===== src/rtl/buf_scan_if.sv =====
// Frame-buffer side of the scan controller: full flags, read data,
// read enables, shared read address and buffer-empty handshake.
interface buf_scan_if;
  logic        Buffer0Full;
  logic        Buffer1Full;
  logic [7:0]  R0;
  logic [7:0]  G0;
  logic [7:0]  B0;
  logic [7:0]  R1;
  logic [7:0]  G1;
  logic [7:0]  B1;
  logic        RE0;
  logic        RE1;
  logic [19:0] Addr;
  logic        Buf0Empty;
  logic        Buf1Empty;

  // Scan controller side
  modport master (
    input  Buffer0Full, Buffer1Full, R0, G0, B0, R1, G1, B1,
    output RE0, RE1, Addr, Buf0Empty, Buf1Empty
  );

  // Frame buffer / upstream side
  modport slave (
    output Buffer0Full, Buffer1Full, R0, G0, B0, R1, G1, B1,
    input  RE0, RE1, Addr, Buf0Empty, Buf1Empty
  );
endinterface


===== src/rtl/buf_scan_ctrl.sv =====
// Double-buffered display scan controller. Picks a full frame buffer,
// raster-scans it with horizontal/vertical blanking, then hands the buffer
// back to upstream. Define SCAN_REPEAT_EN to re-display the current buffer
// when no other buffer is ready at frame end instead of idling.
module buf_scan_ctrl #(
  parameter int unsigned H_ACTIVE = 100,
  parameter int unsigned V_ACTIVE = 100,
  parameter int unsigned H_BLANK  = 4,
  parameter int unsigned V_BLANK  = 2
) (
  input  logic             clk,
  input  logic             reset,
  buf_scan_if.master       bus,
  output logic [7:0]       Rout,
  output logic [7:0]       Gout,
  output logic [7:0]       Bout,
  output logic             PixValid,
  output logic             HSync,
  output logic             VSync,
  output logic             FrameDone
);

  localparam int unsigned AW       = 20;
  localparam int unsigned LINE_LEN = H_ACTIVE + H_BLANK;
  localparam int unsigned VB_LEN   = V_BLANK * LINE_LEN;
  localparam int unsigned XW       = (H_ACTIVE > 1) ? $clog2(H_ACTIVE) : 1;
  localparam int unsigned YW       = (V_ACTIVE > 1) ? $clog2(V_ACTIVE) : 1;
  localparam int unsigned CNT_MAX  = (VB_LEN > H_BLANK) ? VB_LEN : H_BLANK;
  localparam int unsigned CW       = $clog2(CNT_MAX + 1);

  typedef enum logic [1:0] {IDLE, ACTIVE, HBLANK, VBLANK} state_t;

  state_t          state_q;
  logic [XW-1:0]   x_q;
  logic [YW-1:0]   y_q;
  logic [CW-1:0]   cnt_q;
  logic [AW-1:0]   addr_q;
  logic [1:0]      re_q;
  logic [1:0]      empty_q;
  logic            sel_q;
  logic            last_q;
  logic            pix_valid_q;
  logic            hsync_q;
  logic            vsync_q;
  logic            frame_done_q;
`ifdef SCAN_REPEAT_EN
  logic            released_q;
`endif

  logic            other_full_c;
  logic            start_c;
  logic            start_buf_c;

  assign other_full_c = sel_q ? bus.Buffer0Full : bus.Buffer1Full;

  // Frame-start decision: from IDLE on any full buffer, or at the end of VBLANK
  always_comb begin
    start_c     = 1'b0;
    start_buf_c = sel_q;
    case (state_q)
      IDLE: begin
        start_c = bus.Buffer0Full | bus.Buffer1Full;
        if (bus.Buffer0Full & bus.Buffer1Full) start_buf_c = ~last_q;
        else                                   start_buf_c = bus.Buffer1Full;
      end
      VBLANK: begin
        if (cnt_q == CW'(VB_LEN - 1)) begin
`ifdef SCAN_REPEAT_EN
          if (!released_q) begin
            start_c     = 1'b1;
            start_buf_c = sel_q;
          end else
`endif
          if (other_full_c) begin
            start_c     = 1'b1;
            start_buf_c = ~sel_q;
          end
        end
      end
      default: ;
    endcase
  end

  // Scan FSM, counters, buffer handshake and registered outputs
  always_ff @(posedge clk) begin
    if (!reset) begin
      state_q      <= IDLE;
      x_q          <= '0;
      y_q          <= '0;
      cnt_q        <= '0;
      addr_q       <= '0;
      re_q         <= 2'b00;
      empty_q      <= 2'b11;
      sel_q        <= 1'b0;
      last_q       <= 1'b1;
      pix_valid_q  <= 1'b0;
      hsync_q      <= 1'b0;
      vsync_q      <= 1'b0;
      frame_done_q <= 1'b0;
`ifdef SCAN_REPEAT_EN
      released_q   <= 1'b0;
`endif
    end else begin
      pix_valid_q  <= |re_q;
      frame_done_q <= 1'b0;
      case (state_q)
        ACTIVE: begin
          if (x_q != XW'(H_ACTIVE - 1)) begin
            x_q    <= x_q + XW'(1);
            addr_q <= addr_q + AW'(1);
          end else begin
            re_q    <= 2'b00;
            hsync_q <= 1'b1;
            cnt_q   <= '0;
            if (y_q != YW'(V_ACTIVE - 1)) begin
              state_q <= HBLANK;
            end else begin
              state_q <= VBLANK;
              vsync_q <= 1'b1;
            end
          end
        end
        HBLANK: begin
          if (cnt_q == CW'(H_BLANK - 1)) begin
            state_q <= ACTIVE;
            hsync_q <= 1'b0;
            x_q     <= '0;
            y_q     <= y_q + YW'(1);
            addr_q  <= addr_q + AW'(1);
            re_q    <= sel_q ? 2'b10 : 2'b01;
          end else begin
            cnt_q <= cnt_q + CW'(1);
          end
        end
        VBLANK: begin
          cnt_q <= cnt_q + CW'(1);
          if (cnt_q == '0) frame_done_q <= 1'b1;
          // Hand the buffer back during the last blanking cycle
          if (cnt_q == CW'(VB_LEN - 2)) begin
`ifdef SCAN_REPEAT_EN
            released_q <= other_full_c;
            if (other_full_c) empty_q[sel_q] <= 1'b1;
`else
            empty_q[sel_q] <= 1'b1;
`endif
          end
          if (cnt_q == CW'(VB_LEN - 1)) begin
            state_q <= IDLE;
            cnt_q   <= '0;
            hsync_q <= 1'b0;
            vsync_q <= 1'b0;
          end
        end
        default: ;
      endcase
      if (start_c) begin
        state_q              <= ACTIVE;
        sel_q                <= start_buf_c;
        last_q               <= start_buf_c;
        x_q                  <= '0;
        y_q                  <= '0;
        addr_q               <= '0;
        re_q                 <= start_buf_c ? 2'b10 : 2'b01;
        empty_q[start_buf_c] <= 1'b0;
      end
    end
  end

  assign bus.RE0       = re_q[0];
  assign bus.RE1       = re_q[1];
  assign bus.Addr      = addr_q;
  assign bus.Buf0Empty = empty_q[0];
  assign bus.Buf1Empty = empty_q[1];

  // Read data arrives one cycle after RE, so it is steered straight through
  assign Rout      = pix_valid_q ? (sel_q ? bus.R1 : bus.R0) : 8'h00;
  assign Gout      = pix_valid_q ? (sel_q ? bus.G1 : bus.G0) : 8'h00;
  assign Bout      = pix_valid_q ? (sel_q ? bus.B1 : bus.B0) : 8'h00;
  assign PixValid  = pix_valid_q;
  assign HSync     = hsync_q;
  assign VSync     = vsync_q;
  assign FrameDone = frame_done_q;

endmodule


===== src/flat_wrapper.sv =====
// flat-port wrapper written by rule: the top's interface ports become plain ports
module buf_scan_ctrl_flat 
#(
  parameter int unsigned H_ACTIVE = 100,
  parameter int unsigned V_ACTIVE = 100,
  parameter int unsigned H_BLANK  = 4,
  parameter int unsigned V_BLANK  = 2
)
  (clk, reset, Rout, Gout, Bout, PixValid, HSync, VSync, FrameDone, bus_Buffer0Full, bus_Buffer1Full, bus_R0, bus_G0, bus_B0, bus_R1, bus_G1, bus_B1, bus_RE0, bus_RE1, bus_Addr, bus_Buf0Empty, bus_Buf1Empty);
  buf_scan_if bus_i ();
  input  logic clk;
  input  logic reset;
  output logic [7:0] Rout;
  output logic [7:0] Gout;
  output logic [7:0] Bout;
  output logic PixValid;
  output logic HSync;
  output logic VSync;
  output logic FrameDone;
  input wire logic [$bits(bus_i.Buffer0Full)-1:0] bus_Buffer0Full;
  input wire logic [$bits(bus_i.Buffer1Full)-1:0] bus_Buffer1Full;
  input wire logic [$bits(bus_i.R0)-1:0] bus_R0;
  input wire logic [$bits(bus_i.G0)-1:0] bus_G0;
  input wire logic [$bits(bus_i.B0)-1:0] bus_B0;
  input wire logic [$bits(bus_i.R1)-1:0] bus_R1;
  input wire logic [$bits(bus_i.G1)-1:0] bus_G1;
  input wire logic [$bits(bus_i.B1)-1:0] bus_B1;
  output wire logic [$bits(bus_i.RE0)-1:0] bus_RE0;
  output wire logic [$bits(bus_i.RE1)-1:0] bus_RE1;
  output wire logic [$bits(bus_i.Addr)-1:0] bus_Addr;
  output wire logic [$bits(bus_i.Buf0Empty)-1:0] bus_Buf0Empty;
  output wire logic [$bits(bus_i.Buf1Empty)-1:0] bus_Buf1Empty;
  assign bus_i.Buffer0Full = bus_Buffer0Full;
  assign bus_i.Buffer1Full = bus_Buffer1Full;
  assign bus_i.R0 = bus_R0;
  assign bus_i.G0 = bus_G0;
  assign bus_i.B0 = bus_B0;
  assign bus_i.R1 = bus_R1;
  assign bus_i.G1 = bus_G1;
  assign bus_i.B1 = bus_B1;
  assign bus_RE0 = bus_i.RE0;
  assign bus_RE1 = bus_i.RE1;
  assign bus_Addr = bus_i.Addr;
  assign bus_Buf0Empty = bus_i.Buf0Empty;
  assign bus_Buf1Empty = bus_i.Buf1Empty;
  buf_scan_ctrl #(.H_ACTIVE(H_ACTIVE), .V_ACTIVE(V_ACTIVE), .H_BLANK(H_BLANK), .V_BLANK(V_BLANK)) u_core (.clk(clk), .reset(reset), .bus(bus_i), .Rout(Rout), .Gout(Gout), .Bout(Bout), .PixValid(PixValid), .HSync(HSync), .VSync(VSync), .FrameDone(FrameDone));
endmodule

===== config.mk =====
export PLATFORM = asap7
export DESIGN_NAME = buf_scan_ctrl_flat
export DESIGN_NICKNAME = d
export VERILOG_FILES = /design/src/rtl/buf_scan_if.sv /design/src/rtl/buf_scan_ctrl.sv /design/src/flat_wrapper.sv
export SDC_FILE = /design/constraint.sdc
export NUM_CORES = 1
export LEC_CHECK = 0
export BUFFER_PORTS_ARGS = -buffer_cell BUFx2_ASAP7_75t_R
export CELL_PAD_IN_SITES_DETAIL_PLACEMENT = 1
export CELL_PAD_IN_SITES_GLOBAL_PLACEMENT = 2
export CORE_ASPECT_RATIO = 0.7
export CORE_MARGIN = 0.75
export CORE_UTILIZATION = 29
export CORNER = TC
export CTS_BUF_LIST = BUFx8_ASAP7_75t_R BUFx16f_ASAP7_75t_R
export CTS_CLUSTER_SIZE = 24
export DETAILED_ROUTE_END_ITERATION = 7
export PLACE_DENSITY = 0.85
export SYNTH_ARGS = -nofsm -noshare
export SYNTH_HDL_FRONTEND = slang
export SYNTH_SLANG_ARGS = --single-unit

===== constraint.sdc =====
# times in ps, capacitances in fF
create_clock -name clk -period 310 [get_ports clk]
set_input_delay 0 -clock clk [delete_from_list [all_inputs] [get_ports clk]]
set_output_delay 0 -clock clk [all_outputs]
set_load 1 [all_outputs]

# Word level (Yosys, flattened, before mapping)
# Cells that the tools add are included.
# classes
addsub,4
order_cmp,4
eq_ne,17
n_mux,52
bitwise,8
reduce_logical,19
# ops
op,count
8-bit two-way mux,9
20-bit two-way mux,2
20-bit one-hot mux with 2 select lines,1
2-bit two-way mux,12
8-bit one-hot mux with 3 select lines,1
20-bit by 1-bit adder with 20-bit output (second input constant),1
8-bit == test (second input constant),2
1-bit two-way mux,16
7-bit by 1-bit adder with 7-bit output (second input constant),2
7-bit two-way mux,2
7-bit inequality test (second input constant),2
7-bit one-hot mux with 2 select lines,1
4-bit AND reduction,3
3-bit AND reduction,3
8-bit by 1-bit adder with 8-bit output (second input constant),1
8-bit by 2-bit == test with 1-bit output (second input constant),1
8-bit zero test,1
2-bit by 1-bit inequality test with 1-bit output (second input constant),3
2-bit inequality test (second input constant),3
3-bit by 1-bit inequality test with 1-bit output (second input constant),2
1-bit one-hot mux with 2 select lines,3
2-bit one-hot mux with 3 select lines,1
3-bit nonzero test,2
2-bit == test (second input constant),2
other kinds (19),28
# totals
reg_bits,54
inputBits,52
elab_cells,118

# Logic depth before layout (Yosys ltp)
# Gate-level depths: netlist of the first run.
# depth
word_depth,11
depth_mapped,8

# Least setup slack after synthesis of the first run
# Ideal clock, no wire load.
# synth_path
kind,register to register
startpoint,reg u_core.cnt_q[2]
endpoint,reg u_core.x_q[3]
setup_time_ps,20.2
arrival_ps,306.4
required_ps,289.8
setup_slack_ps,-16.6
stages_incl_launch_ff,8
synth_period_minus_slack_ps,326.6
cell_sequence,DFFHQNx1 AND4x2 AND5x2 AOI21x1 BUFx6f OR4x1 NAND2x1 AND3x2
# synth_via
elab_chain_len,4
word_cells_on_any_way,7
# synth_rtl
element,line_no,rtl
"start, declared",buf_scan_ctrl.sv:36,logic [CW-1:0] cnt_q;
"start signal, assigned",buf_scan_ctrl.sv:132,cnt_q <= cnt_q + CW'(1);
"start signal, assigned",buf_scan_ctrl.sv:136,cnt_q <= cnt_q + CW'(1);
8-bit == test,buf_scan_ctrl.sv:67,if (cnt_q == CW'(VB_LEN - 1)) begin
1-bit two-way mux,buf_scan_ctrl.sv:67,
1-bit one-hot mux with 2 select lines,buf_scan_ctrl.sv:60,case (state_q)
2-bit OR reduction (no source line),--,
"end signal, assigned",buf_scan_ctrl.sv:109,x_q <= x_q + XW'(1);
"end, declared",buf_scan_ctrl.sv:34,logic [XW-1:0] x_q;
# Parallel ways exist; a longest one is shown, timed or not.
# A chain may end at the register's enable or synchronous reset.

# Worst setup path after layout of the first run
# layout_path
startpoint,reg u_core.cnt_q[3]
endpoint,reg u_core.addr_q[4] (netlist: u_core.bus.Addr[4])
# layout_via
elab_chain_len,4
word_cells_on_any_way,7
# layout_rtl
element,line_no,rtl
8-bit == test,buf_scan_ctrl.sv:67,
1-bit two-way mux,buf_scan_ctrl.sv:67,
1-bit one-hot mux with 2 select lines,buf_scan_ctrl.sv:60,
2-bit OR reduction (no source line),--,
"end signal, assigned",buf_scan_ctrl.sv:110,addr_q <= addr_q + AW'(1);
"end signal, assigned",buf_scan_ctrl.sv:129,addr_q <= addr_q + AW'(1);
"end, declared",buf_scan_ctrl.sv:37,logic [AW-1:0] addr_q;
# Parallel ways exist; a longest one is shown, timed or not.

==> results_dict.tcl, run 1 <==
set metrics [dict create \
    peakVddDrop_uv 2420 \
    worstHoldEndpoint "u_core.HSync" \
    hold_class "input port to flop" \
    grt_pass1_vias 3906 \
    yosys_warnings 1 \
    avgViaCountPerCell 6.52 \
    crit_chain "BUFx3 -> OR4x1 -> NOR3x1 -> AO32x2 -> NOR2x1 -> BUFx6f -> OA211x2" \
    cp_top_family "compound AO/OA/AOI/OAI gates" \
    ys.flop_type "DFFHQNx1" \
    worst-path-buf-inv 2 \
    ant_nets 0 \
    min-delay-start "reset" \
    grtUsageTotal_pct 6.66 \
    rows 39 \
    relSlewSlack_pct 52.8 \
    synth_common_cells "AND2x2, DFFHQNx1, INVx1" \
    start_util_pct 29.5 \
    netlist_instances 401 \
    ys_seq_area_share_pct 33.1 \
    dr.first_iter.drc_count 93 \
    drive_gt1_share_pct 50.8 \
    grt_overflow 0 \
    rr_worst_depth 7 \
    worstPathRequired_ps 356 \
    die_area_um2 205 \
    worstMarginPinSlew_ps 151 \
    wirelength_um 1100 \
    wl_m4_um 100 \
    worst_r2r_endpoint "u_core.bus.Addr[4]" \
    synthesis.area_um2 47.5 \
    dpl.cell_count 598 \
    worstPathArrival_ps 348 \
    drtPass1Iterations 2 \
    finalClockSkew_ps 2.84 \
    grt_pass1_wl_um 1830 \
    grt_busiest_layer "M2" \
    startpoint_type "flop" \
    synth_area_leaders "DFFHQNx1, AND2x2, AO21x1" \
    postLayoutCellArea_um2 60.6 \
    status "completed" \
    worstPathMaxFanout 26 \
    fin_crit_sh_pct 97.2 \
    insertion_delay_ps 50 \
    post_drt_wl_per_cell_um 1.81 \
    antennaDiodeCount 0 \
    core_area_um2 161 \
    cts_buffers 5 \
    dpl.hpwl_um 880 \
    multi_input_area_um2 28.3 \
    m3_usage_pct 11.8 \
    cpPeakStageDelay_ps 56 \
    cts_num_sinks 54 \
    synth_nets 453 \
    synth_top_area_share_pct 33.1 \
    wl_m3_um 463 \
    num_io_pins 104 \
    startpoint "u_core.cnt_q[3]" \
    grt_max_degree 31 \
    synth.most_common_cell "AND2x2" \
    max_freq_ghz 3.32 \
    rsz0062_at_grt "no" \
    drc 0 \
    hold_viol 0 \
    wl_m2_um 474 \
    leakage_nw 61.2 \
    p_total_w 0.000447 \
    ys_ff_latch 54 \
    cts.htree.levels 2 \
    power_density_mw_per_mm2 7380 \
    die_h_um 12.2 \
    min_period_ps 301 \
    regArea_um2 15.8 \
    slew_violations 0 \
    reg2reg_slack_ps 9 \
    port_buffers 103 \
    dpl_cell_area_um2 59.0 \
    fillCellCount 1031 \
    max-clock-path-buffers 2 \
    synthToLayoutAreaGrowth_pct 27.6 \
    r2r-start "u_core.cnt_q[3]" \
    whs_path_depth 3 \
    worstSetupPathType "flop to flop" \
    final-setup-viol-count 0 \
    globalplace.congestion 0.553 \
    syn_avg_cell_area_um2 0.118 \
    maxCapViolCount 0 \
    cpMaxStageDelayCell "DFFHQNx1" \
    ys_types 37 \
    tns_ps 0 \
    global_route.usage.m4_pct 2.03 \
    m2_usage_pct 16.7 \
    via_count 3982 \
    ys_async_sr_fraction_pct 0 \
    yosysTopAreaCell "DFFHQNx1" \
    clockRootBuffer "BUFx8" \
    cts_tree "done" \
    clk_pin_slew_ps 19 \
    fin_nets 584 \
    fin_cells 611 \
    critPathCaptureType "flop" \
    die_x_um 16.8 \
]
==> where the power goes <==
group          internal [W]  total (W)  switching (W)
sequential         0.000211   0.000214     0.00000347
combinational     0.0000527  0.0000949      0.0000422
clock             0.0000687   0.000138      0.0000690
total              0.000332   0.000447       0.000115
==> area by class of cell <==
class / count / share of cell area, %
sequential: 54 / 26.0
multi-input combinational: 284 / 46.7
clock buffer: 6 / 1.73
tap: 78 / 3.75
clock inverter: 2 / 0.241
inverter: 43 / 3.13
timing repair buffer: 144 / 18.5
==> cells by family (layout without fill, tap and decap cells) <==
| family | Yosys count | in the layout | synth area share, % |
|---|---|---|---|
| compound gates | 82 | 82 | 18.1 |
| xor+xnor | 10 | 10 | 3.38 |
| buf+inv | 63 | 195 | 7.34 |
| flops | 54 | 54 | 33.1 |
| simple gates | 192 | 192 | 38.0 |
==> placed cells by master, fill, tap and decap left out, drive strengths merged, types with 6 or more instances in the layout <==
| cell type | n |
|---|---|
| OR2 | 11 |
| BUF | 150 |
| AND3 | 28 |
| OR3 | 19 |
| AO21 | 41 |
| OR4 | 14 |
| OAI21 | 10 |
| INV | 45 |
| DFFHQN | 54 |
| OA21 | 12 |
| OA211 | 6 |
| XNOR2 | 9 |
| AND2 | 67 |
| NAND2 | 23 |
| NOR2 | 13 |
==> worst max-delay path by stage <==
stage / slack [ps] / cells after the start / endpoint
2_1_floorplan: -9 / 7 / u_core.x_q[5]
3_3_place_gp: 9 / 7 / u_core.bus.Addr[9]
3_5_place_dp: 3 / 7 / u_core.bus.Addr[9]
4_1_cts: 4 / 7 / u_core.bus.Addr[9]
5_1_grt: 0.08 / 7 / u_core.x_q[4]
6_report: 9 / 7 / u_core.bus.Addr[4]
==> worst reg2reg max path: cells and delay by family, from the launching register on <==
kind | cells | stage delay, ps
flops | 1 | 56
simple gates | 3 | 88
buf+inv | 2 | 55
compound gates | 2 | 100
==> sequential cells by signal (all words and copies together), names as in the netlist <==
register and count:
u_core.bus.Addr 20, u_core.cnt_q 8, u_core.x_q 7, u_core.y_q 7
u_core.empty_q 2, u_core.re_q 2, u_core.state_q 2, u_core.FrameDone 1
u_core.HSync 1, u_core.PixValid 1, u_core.VSync 1, u_core.last_q 1
u_core.sel_q 1
==> per-stage QoR <==
| stage | hold slack [ps] | utilization, % | setup WS [ps] |
|---|---|---|---|
| 6_report | 6.09 | 37.7 | 8.54 |
| 5_1_grt | 5.23 | 37.7 | 0.0826 |
| 4_1_cts | 4.17 | 37.5 | 4.23 |
| 3_5_place_dp | 34.5 | 36.6 | 2.92 |
| 3_3_place_gp | 34.7 | 36.6 | 9.35 |
| 2_1_floorplan | 22.5 | - | -8.70 |
==> metal layers <==
| metal | share of wire, % | up-vias |
|---|---|---|
| M6 | 0 | 0 |
| M3 | 42 | 229 |
| M1 | - | 1612 |
| M2 | 43 | 2059 |
| M7 | 0 | - |
| M4 | 9.1 | 82 |
| M5 | 5.8 | 0 |
==> what timing repair did <==
action / CTS / global route
hold endpoints to repair: 7 / 0
endpoints found under the setup margin: 0 / 5
gates resized for setup: 0 / 2
setup buffers: 0 / 3
hold buffers: 2 / 0
Power figures use the tool's default switching activity.
==> inputs of run 2 (changes only) <==
--- a/config.mk
+++ b/config.mk
@@ -14,6 +14,5 @@
 export CORNER = TC
-export CTS_BUF_LIST = BUFx8_ASAP7_75t_R BUFx16f_ASAP7_75t_R
 export CTS_CLUSTER_SIZE = 24
 export DETAILED_ROUTE_END_ITERATION = 7
-export PLACE_DENSITY = 0.85
+export PLACE_DENSITY_LB_ADDON = 0.15
 export SYNTH_ARGS = -nofsm -noshare
==> constraint.sdc (replaced) <==
# times in ps, capacitances in fF
create_clock -name clk -period 310 [get_ports clk]
set_input_delay 46.5 -clock clk [delete_from_list [all_inputs] [get_ports clk]]
set_output_delay 46.5 -clock clk [all_outputs]
set_load 1 [all_outputs]
==> run 2 against run 1 <==
- non-clock buffer count is 5 lower
- clock-buffer cell count stayed put
- first-iteration DRC count is 51% lower
- sequential cell count stayed put
- setup slack better by 0.63 ps
- clock skew is 1.5 ps higher
- register-to-register slack hardly changed
- clock power is 27% lower
- final cell count is 1.1% lower
- power is 8.3% lower
- global-route usage is 0.30 points higher
- critical path depth stayed put
- critical endpoint is now u_core.bus.Addr[9]
- largest cell class unchanged
==> results_dict.tcl, run 2 (synthesis results as in run 1) <==
set metrics [dict create \
    die_area_um2 205 \
    peakVddDrop_uv 1910 \
    cts_num_sinks 54 \
    status "completed" \
    ant_nets 0 \
    dpl_cell_area_um2 58.8 \
    insertion_delay_ps 60 \
    clk_pin_slew_ps 31 \
    wl_m3_um 464 \
    dpl.hpwl_um 934 \
    worstSetupPathType "flop to flop" \
    slew_violations 0 \
    worstPathMaxFanout 18 \
    relSlewSlack_pct 52.9 \
    worst_r2r_endpoint "u_core.bus.Addr[9]" \
    worstPathRequired_ps 358 \
    hold_viol 0 \
    post_drt_wl_per_cell_um 1.93 \
    worstMarginPinSlew_ps 151 \
    hold_buffers 0 \
    reg2reg_slack_ps 9 \
    grt_pass1_wl_um 1850 \
    drc 0 \
    maxCapViolCount 0 \
    wl_m2_um 554 \
    fin_crit_sh_pct 97.0 \
    leakage_nw 59.8 \
    cts_tree "done" \
    min-delay-start "reset" \
    grt_pass1_vias 3861 \
    worstHoldEndpoint "u_core.empty_q[1]" \
    cts_buffers 5 \
    clockRootBuffer "BUFx4" \
    wl_m4_um 64 \
    cpMaxStageDelayCell "DFFHQNx1" \
    fin_cells 604 \
    min_period_ps 301 \
    crit_chain "AND4x2 -> AND5x2 -> AOI21x1 -> BUFx6f -> OR4x1 -> XNOR2x2 -> AND2x2" \
    die_x_um 16.8 \
    final-setup-viol-count 0 \
    antennaDiodeCount 0 \
    largest_reg_flops 20 \
    core_area_um2 161 \
    final_common_cell "BUFx2" \
    grt_overflow 0 \
    wirelength_um 1170 \
    dpl.cell_count 596 \
    critPathCaptureType "flop" \
    whs_path_depth 3 \
    worstPathArrival_ps 349 \
    die_h_um 12.2 \
    power_density_mw_per_mm2 6870 \
    rows 39 \
    grtUsageTotal_pct 6.96 \
    globalplace.congestion 0.556 \
    via_count 3898 \
    max_freq_ghz 3.32 \
    max-clock-path-buffers 2 \
    fin_nets 579 \
    cts.htree.levels 2 \
    dr.first_iter.drc_count 46 \
    drive_gt1_share_pct 49.8 \
    postLayoutCellArea_um2 59.7 \
    drtPass1Iterations 3 \
    hold_class "input port to flop" \
    start_util_pct 29.5 \
    rr_worst_depth 7 \
    startpoint_type "flop" \
    r2r-start "u_core.cnt_q[3]" \
    final_cell_mix "BUFx2, AND2x2, DFFHQNx1" \
    num_io_pins 104 \
    rsz0062_at_grt "yes" \
    port_buffers 103 \
    grt_max_degree 31 \
    synthToLayoutAreaGrowth_pct 25.7 \
    avgViaCountPerCell 6.45 \
    cpPeakStageDelay_ps 59 \
    finalClockSkew_ps 4.35 \
]
run 2: cell count changes in the layout (fill, tap and decap cells not counted), moves of 2 or more:
| cell | previous run | this run |
|---|---|---|
| INVx3 | 2 | 0 |
| BUFx4 | 0 | 5 |
| BUFx3 | 37 | 32 |
| BUFx8 | 6 | 0 |
| BUFx6f | 2 | 4 |
| BUFx2 | 105 | 103 |
run 2: where the power goes:
group	internal (W)	total [W]	switching (W)	leakage (nW)
registers	0.000210	0.000213	0.00000309	11.9
clock network	0.0000356	0.000101	0.0000651	0.733
logic	0.0000534	0.0000965	0.0000430	47.2
total	0.000299	0.000410	0.000111	59.8
run 2: worst max-delay path by stage:
stage / startpoint / endpoint / slack [ps]
global placement: u_core.cnt_q[7] / u_core.bus.Addr[9] / 6
floorplan: u_core.cnt_q[2] / u_core.x_q[5] / -9
finish: u_core.cnt_q[3] / u_core.bus.Addr[9] / 9
global route: u_core.sel_q / Gout[4] / -1
CTS: u_core.cnt_q[7] / u_core.bus.Addr[9] / 4
detailed placement: u_core.cnt_q[7] / u_core.bus.Addr[9] / 4
run 2: through the flow:
stage                     hold slack (ps)  TNS, ps  power [W]  worst slack (ps)  utilization (%)
after floorplan                      55.9    -20.5   0.000289             -8.70                -
after global placement               58.4        0   0.000317              6.49             36.5
after detailed placement             58.3        0   0.000318              3.73             36.5
after CTS                            23.2        0   0.000414              3.73             37.0
after global routing                 23.9    -3.71   0.000425             -1.13             37.1
final                                24.5        0   0.000410              9.17             37.1
run 2: critical path, delay by kind of cell (launching register included):
family | cells | cell delay [ps]
AND/OR/NAND/NOR | 4 | 152
flip-flops | 1 | 59
XOR/XNOR | 1 | 33
buffers and inverters | 1 | 27
AO/OA/AOI/OAI | 1 | 16
run 2: what timing repair did:
action	in CTS	in global routing
endpoints found under the setup margin	24	27
pin swaps	0	1
gates resized for setup	2	4
hold endpoints to repair	0	0
setup buffers	1	1
run 2: metal layers:
layer  up-vias  share of wire (%)  global-route usage [%]
M6           0                  0                       0
M3         191                 40                    11.5
M4         100                5.5                    1.95
M5           0                7.1                    2.37
M2        2007                 48                    18.5
M7           -                  0                       0
M1        1600                  -                       -
run 2: layout make-up:
cell class / instances / area, um2
Sequential cell: 54 / 15.7
Fill cell: 1038 / 101
Timing Repair Buffer: 139 / 10.9
Clock buffer: 6 / 0.627
Multi-Input combinational cell: 284 / 28.3
Inverter: 43 / 1.90
Tap cell: 78 / 2.27
==> inputs of run 3 (changes only) <==
- GPL_TIMING_DRIVEN: default -> 0
==> run 3 against run 2 <==
- fmax is 4.1% lower
- power increased by 14%
- non-clock buffer count up 28
- setup slack got worse by 13 ps
- the flow now finishes with violations (negative setup slack)
- register-to-register slack got worse by 13 ps
- utilization is 3.0 points higher
==> results_dict.tcl, run 3 (synthesis results as in run 1) <==
set metrics [dict create \
    antennaDiodeCount 0 \
    drc 0 \
    grt_overflow 0 \
    relSlewSlack_pct 73.8 \
    core_area_um2 161 \
    die_h_um 12.2 \
    fin_nets 607 \
    clk_pin_slew_ps 31 \
    num_io_pins 104 \
    critPathCaptureType "flop" \
    clockRootBuffer "BUFx4" \
    grtUsageTotal_pct 7.12 \
    wirelength_um 1240 \
    grt_pass1_vias 4016 \
    drive_gt1_share_pct 53.8 \
    maxCapViolCount 0 \
    final-setup-viol-count 2 \
    max_freq_ghz 3.19 \
    startpoint_type "flop" \
    die_area_um2 205 \
    final_common_cell "BUFx2" \
    synthToLayoutAreaGrowth_pct 35.8 \
    min_period_ps 314 \
    regArea_um2 15.7 \
    worstMarginPinSlew_ps 83.8 \
    final_cell_mix "BUFx2, AND2x2, BUFx3" \
    worstSetupPathType "flop to flop" \
    crit_chain "AND4x2 -> AND5x2 -> AOI21x1 -> BUFx6f -> OR4x1 -> NAND2x1 -> AND3x2" \
    port_buffers 103 \
    violations "negative setup slack" \
    insertion_delay_ps 60 \
    hold_buffers 0 \
    worstPathRequired_ps 359 \
    cpMaxStageDelayCell "DFFHQNx1" \
    finalClockSkew_ps 4.78 \
    globalplace.congestion 0.554 \
    rows 39 \
    rsz0062_at_grt "yes" \
    cpPeakStageDelay_ps 68 \
    die_x_um 16.8 \
    hold_class "input port to flop" \
    slew_violations 0 \
    final_core_util_pct 40.1 \
    setup_slack_ps -3.82 \
    cts.htree.levels 2 \
    cts_tree "done" \
    fillCellCount 1046 \
    dpl.hpwl_um 910 \
    cts_num_sinks 54 \
    status "finished with violations" \
    ant_nets 0 \
    multi_input_area_um2 28.7 \
    drtPass1Iterations 3 \
    tns_ps -6.42 \
    cts_buffers 5 \
    fin_crit_sh_pct 101 \
    start_util_pct 29.5 \
    power_density_mw_per_mm2 7260 \
    leakage_nw 69.2 \
    post_drt_wl_per_cell_um 1.95 \
    largest_reg_flops 20 \
    max-clock-path-buffers 2 \
    worstPathArrival_ps 363 \
    peakVddDrop_uv 2160 \
    via_count 4095 \
    dr.first_iter.drc_count 69 \
    grt_pass1_wl_um 1900 \
    avgViaCountPerCell 6.46 \
    grt_max_degree 17 \
    hold_viol 0 \
    worstPathMaxFanout 6 \
]
[run 3: timing repair]
| item | CTS | global route |
|---|---|---|
| setup endpoints to repair | 56 | 53 |
| setup buffers | 32 | 10 |
| pin swaps | 17 | 26 |
| resized for setup | 24 | 35 |
| gates cloned | 1 | 3 |
[run 3: final timing paths]
path,startpoint,endpoint,slack (ps),cells past startpoint
worst max-delay path,u_core.cnt_q[3],u_core.x_q[5],-4,7
worst min-delay path,reset,u_core.cnt_q[1],25,3
worst max register to register,u_core.cnt_q[3],u_core.x_q[5],-4,7
worst min register to register,u_core.VSync,u_core.VSync,58,1
[run 3: final cells by class]
type / instances / area share (%)
plain buffers: 18 / 3.48
clock buffers: 7 / 1.58
clock inverters: 1 / 0.113
inverters: 43 / 3.07
multi-input cells: 284 / 44.4
flip-flops and latches: 54 / 24.4
well taps: 78 / 3.53
repair buffers: 149 / 19.4
[run 3: stage by stage]
stage | power (W) | cell area [um2] | std cells | setup slack, ps | hold slack [ps]
global placement | 0.000318 | 57.3 | 582 | -44.8 | 58.4
finish | 0.000468 | 64.5 | 634 | -3.82 | 25.3
floorplan | 0.000289 | 47.5 | 401 | -8.70 | 55.9
CTS | 0.000463 | 62.6 | 623 | -10.1 | 23.3
global route | 0.000484 | 64.5 | 634 | -12.8 | 21.6
detailed placement | 0.000318 | 57.3 | 582 | -43.5 | 58.1
[run 3: where the power goes]
part | internal, W | total (W) | switching [W]
combinational | 0.0000710 | 0.000121 | 0.0000500
sequential | 0.000210 | 0.000212 | 0.00000260
clock | 0.0000660 | 0.000135 | 0.0000688
[run 3: metal layers]
layer | GRT usage [%] | wire length, um | up-vias | part of all wire (%)
M5 | 2.70 | 86 | 0 | 7.0
M6 | 0 | 0 | 0 | 0
M2 | 18.4 | 581 | 2144 | 47
M3 | 12.0 | 500 | 190 | 40
M1 | - | - | 1657 | -
M4 | 1.97 | 66 | 104 | 5.3
M7 | 0 | 0 | - | 0
[run 3: critical path: cells and delay by family (launching register included)]
family | cells | cell delay (ps)
buffers and inverters | 1 | 29
AND/OR/NAND/NOR | 5 | 173
flip-flops | 1 | 68
AO/OA/AOI/OAI | 1 | 29
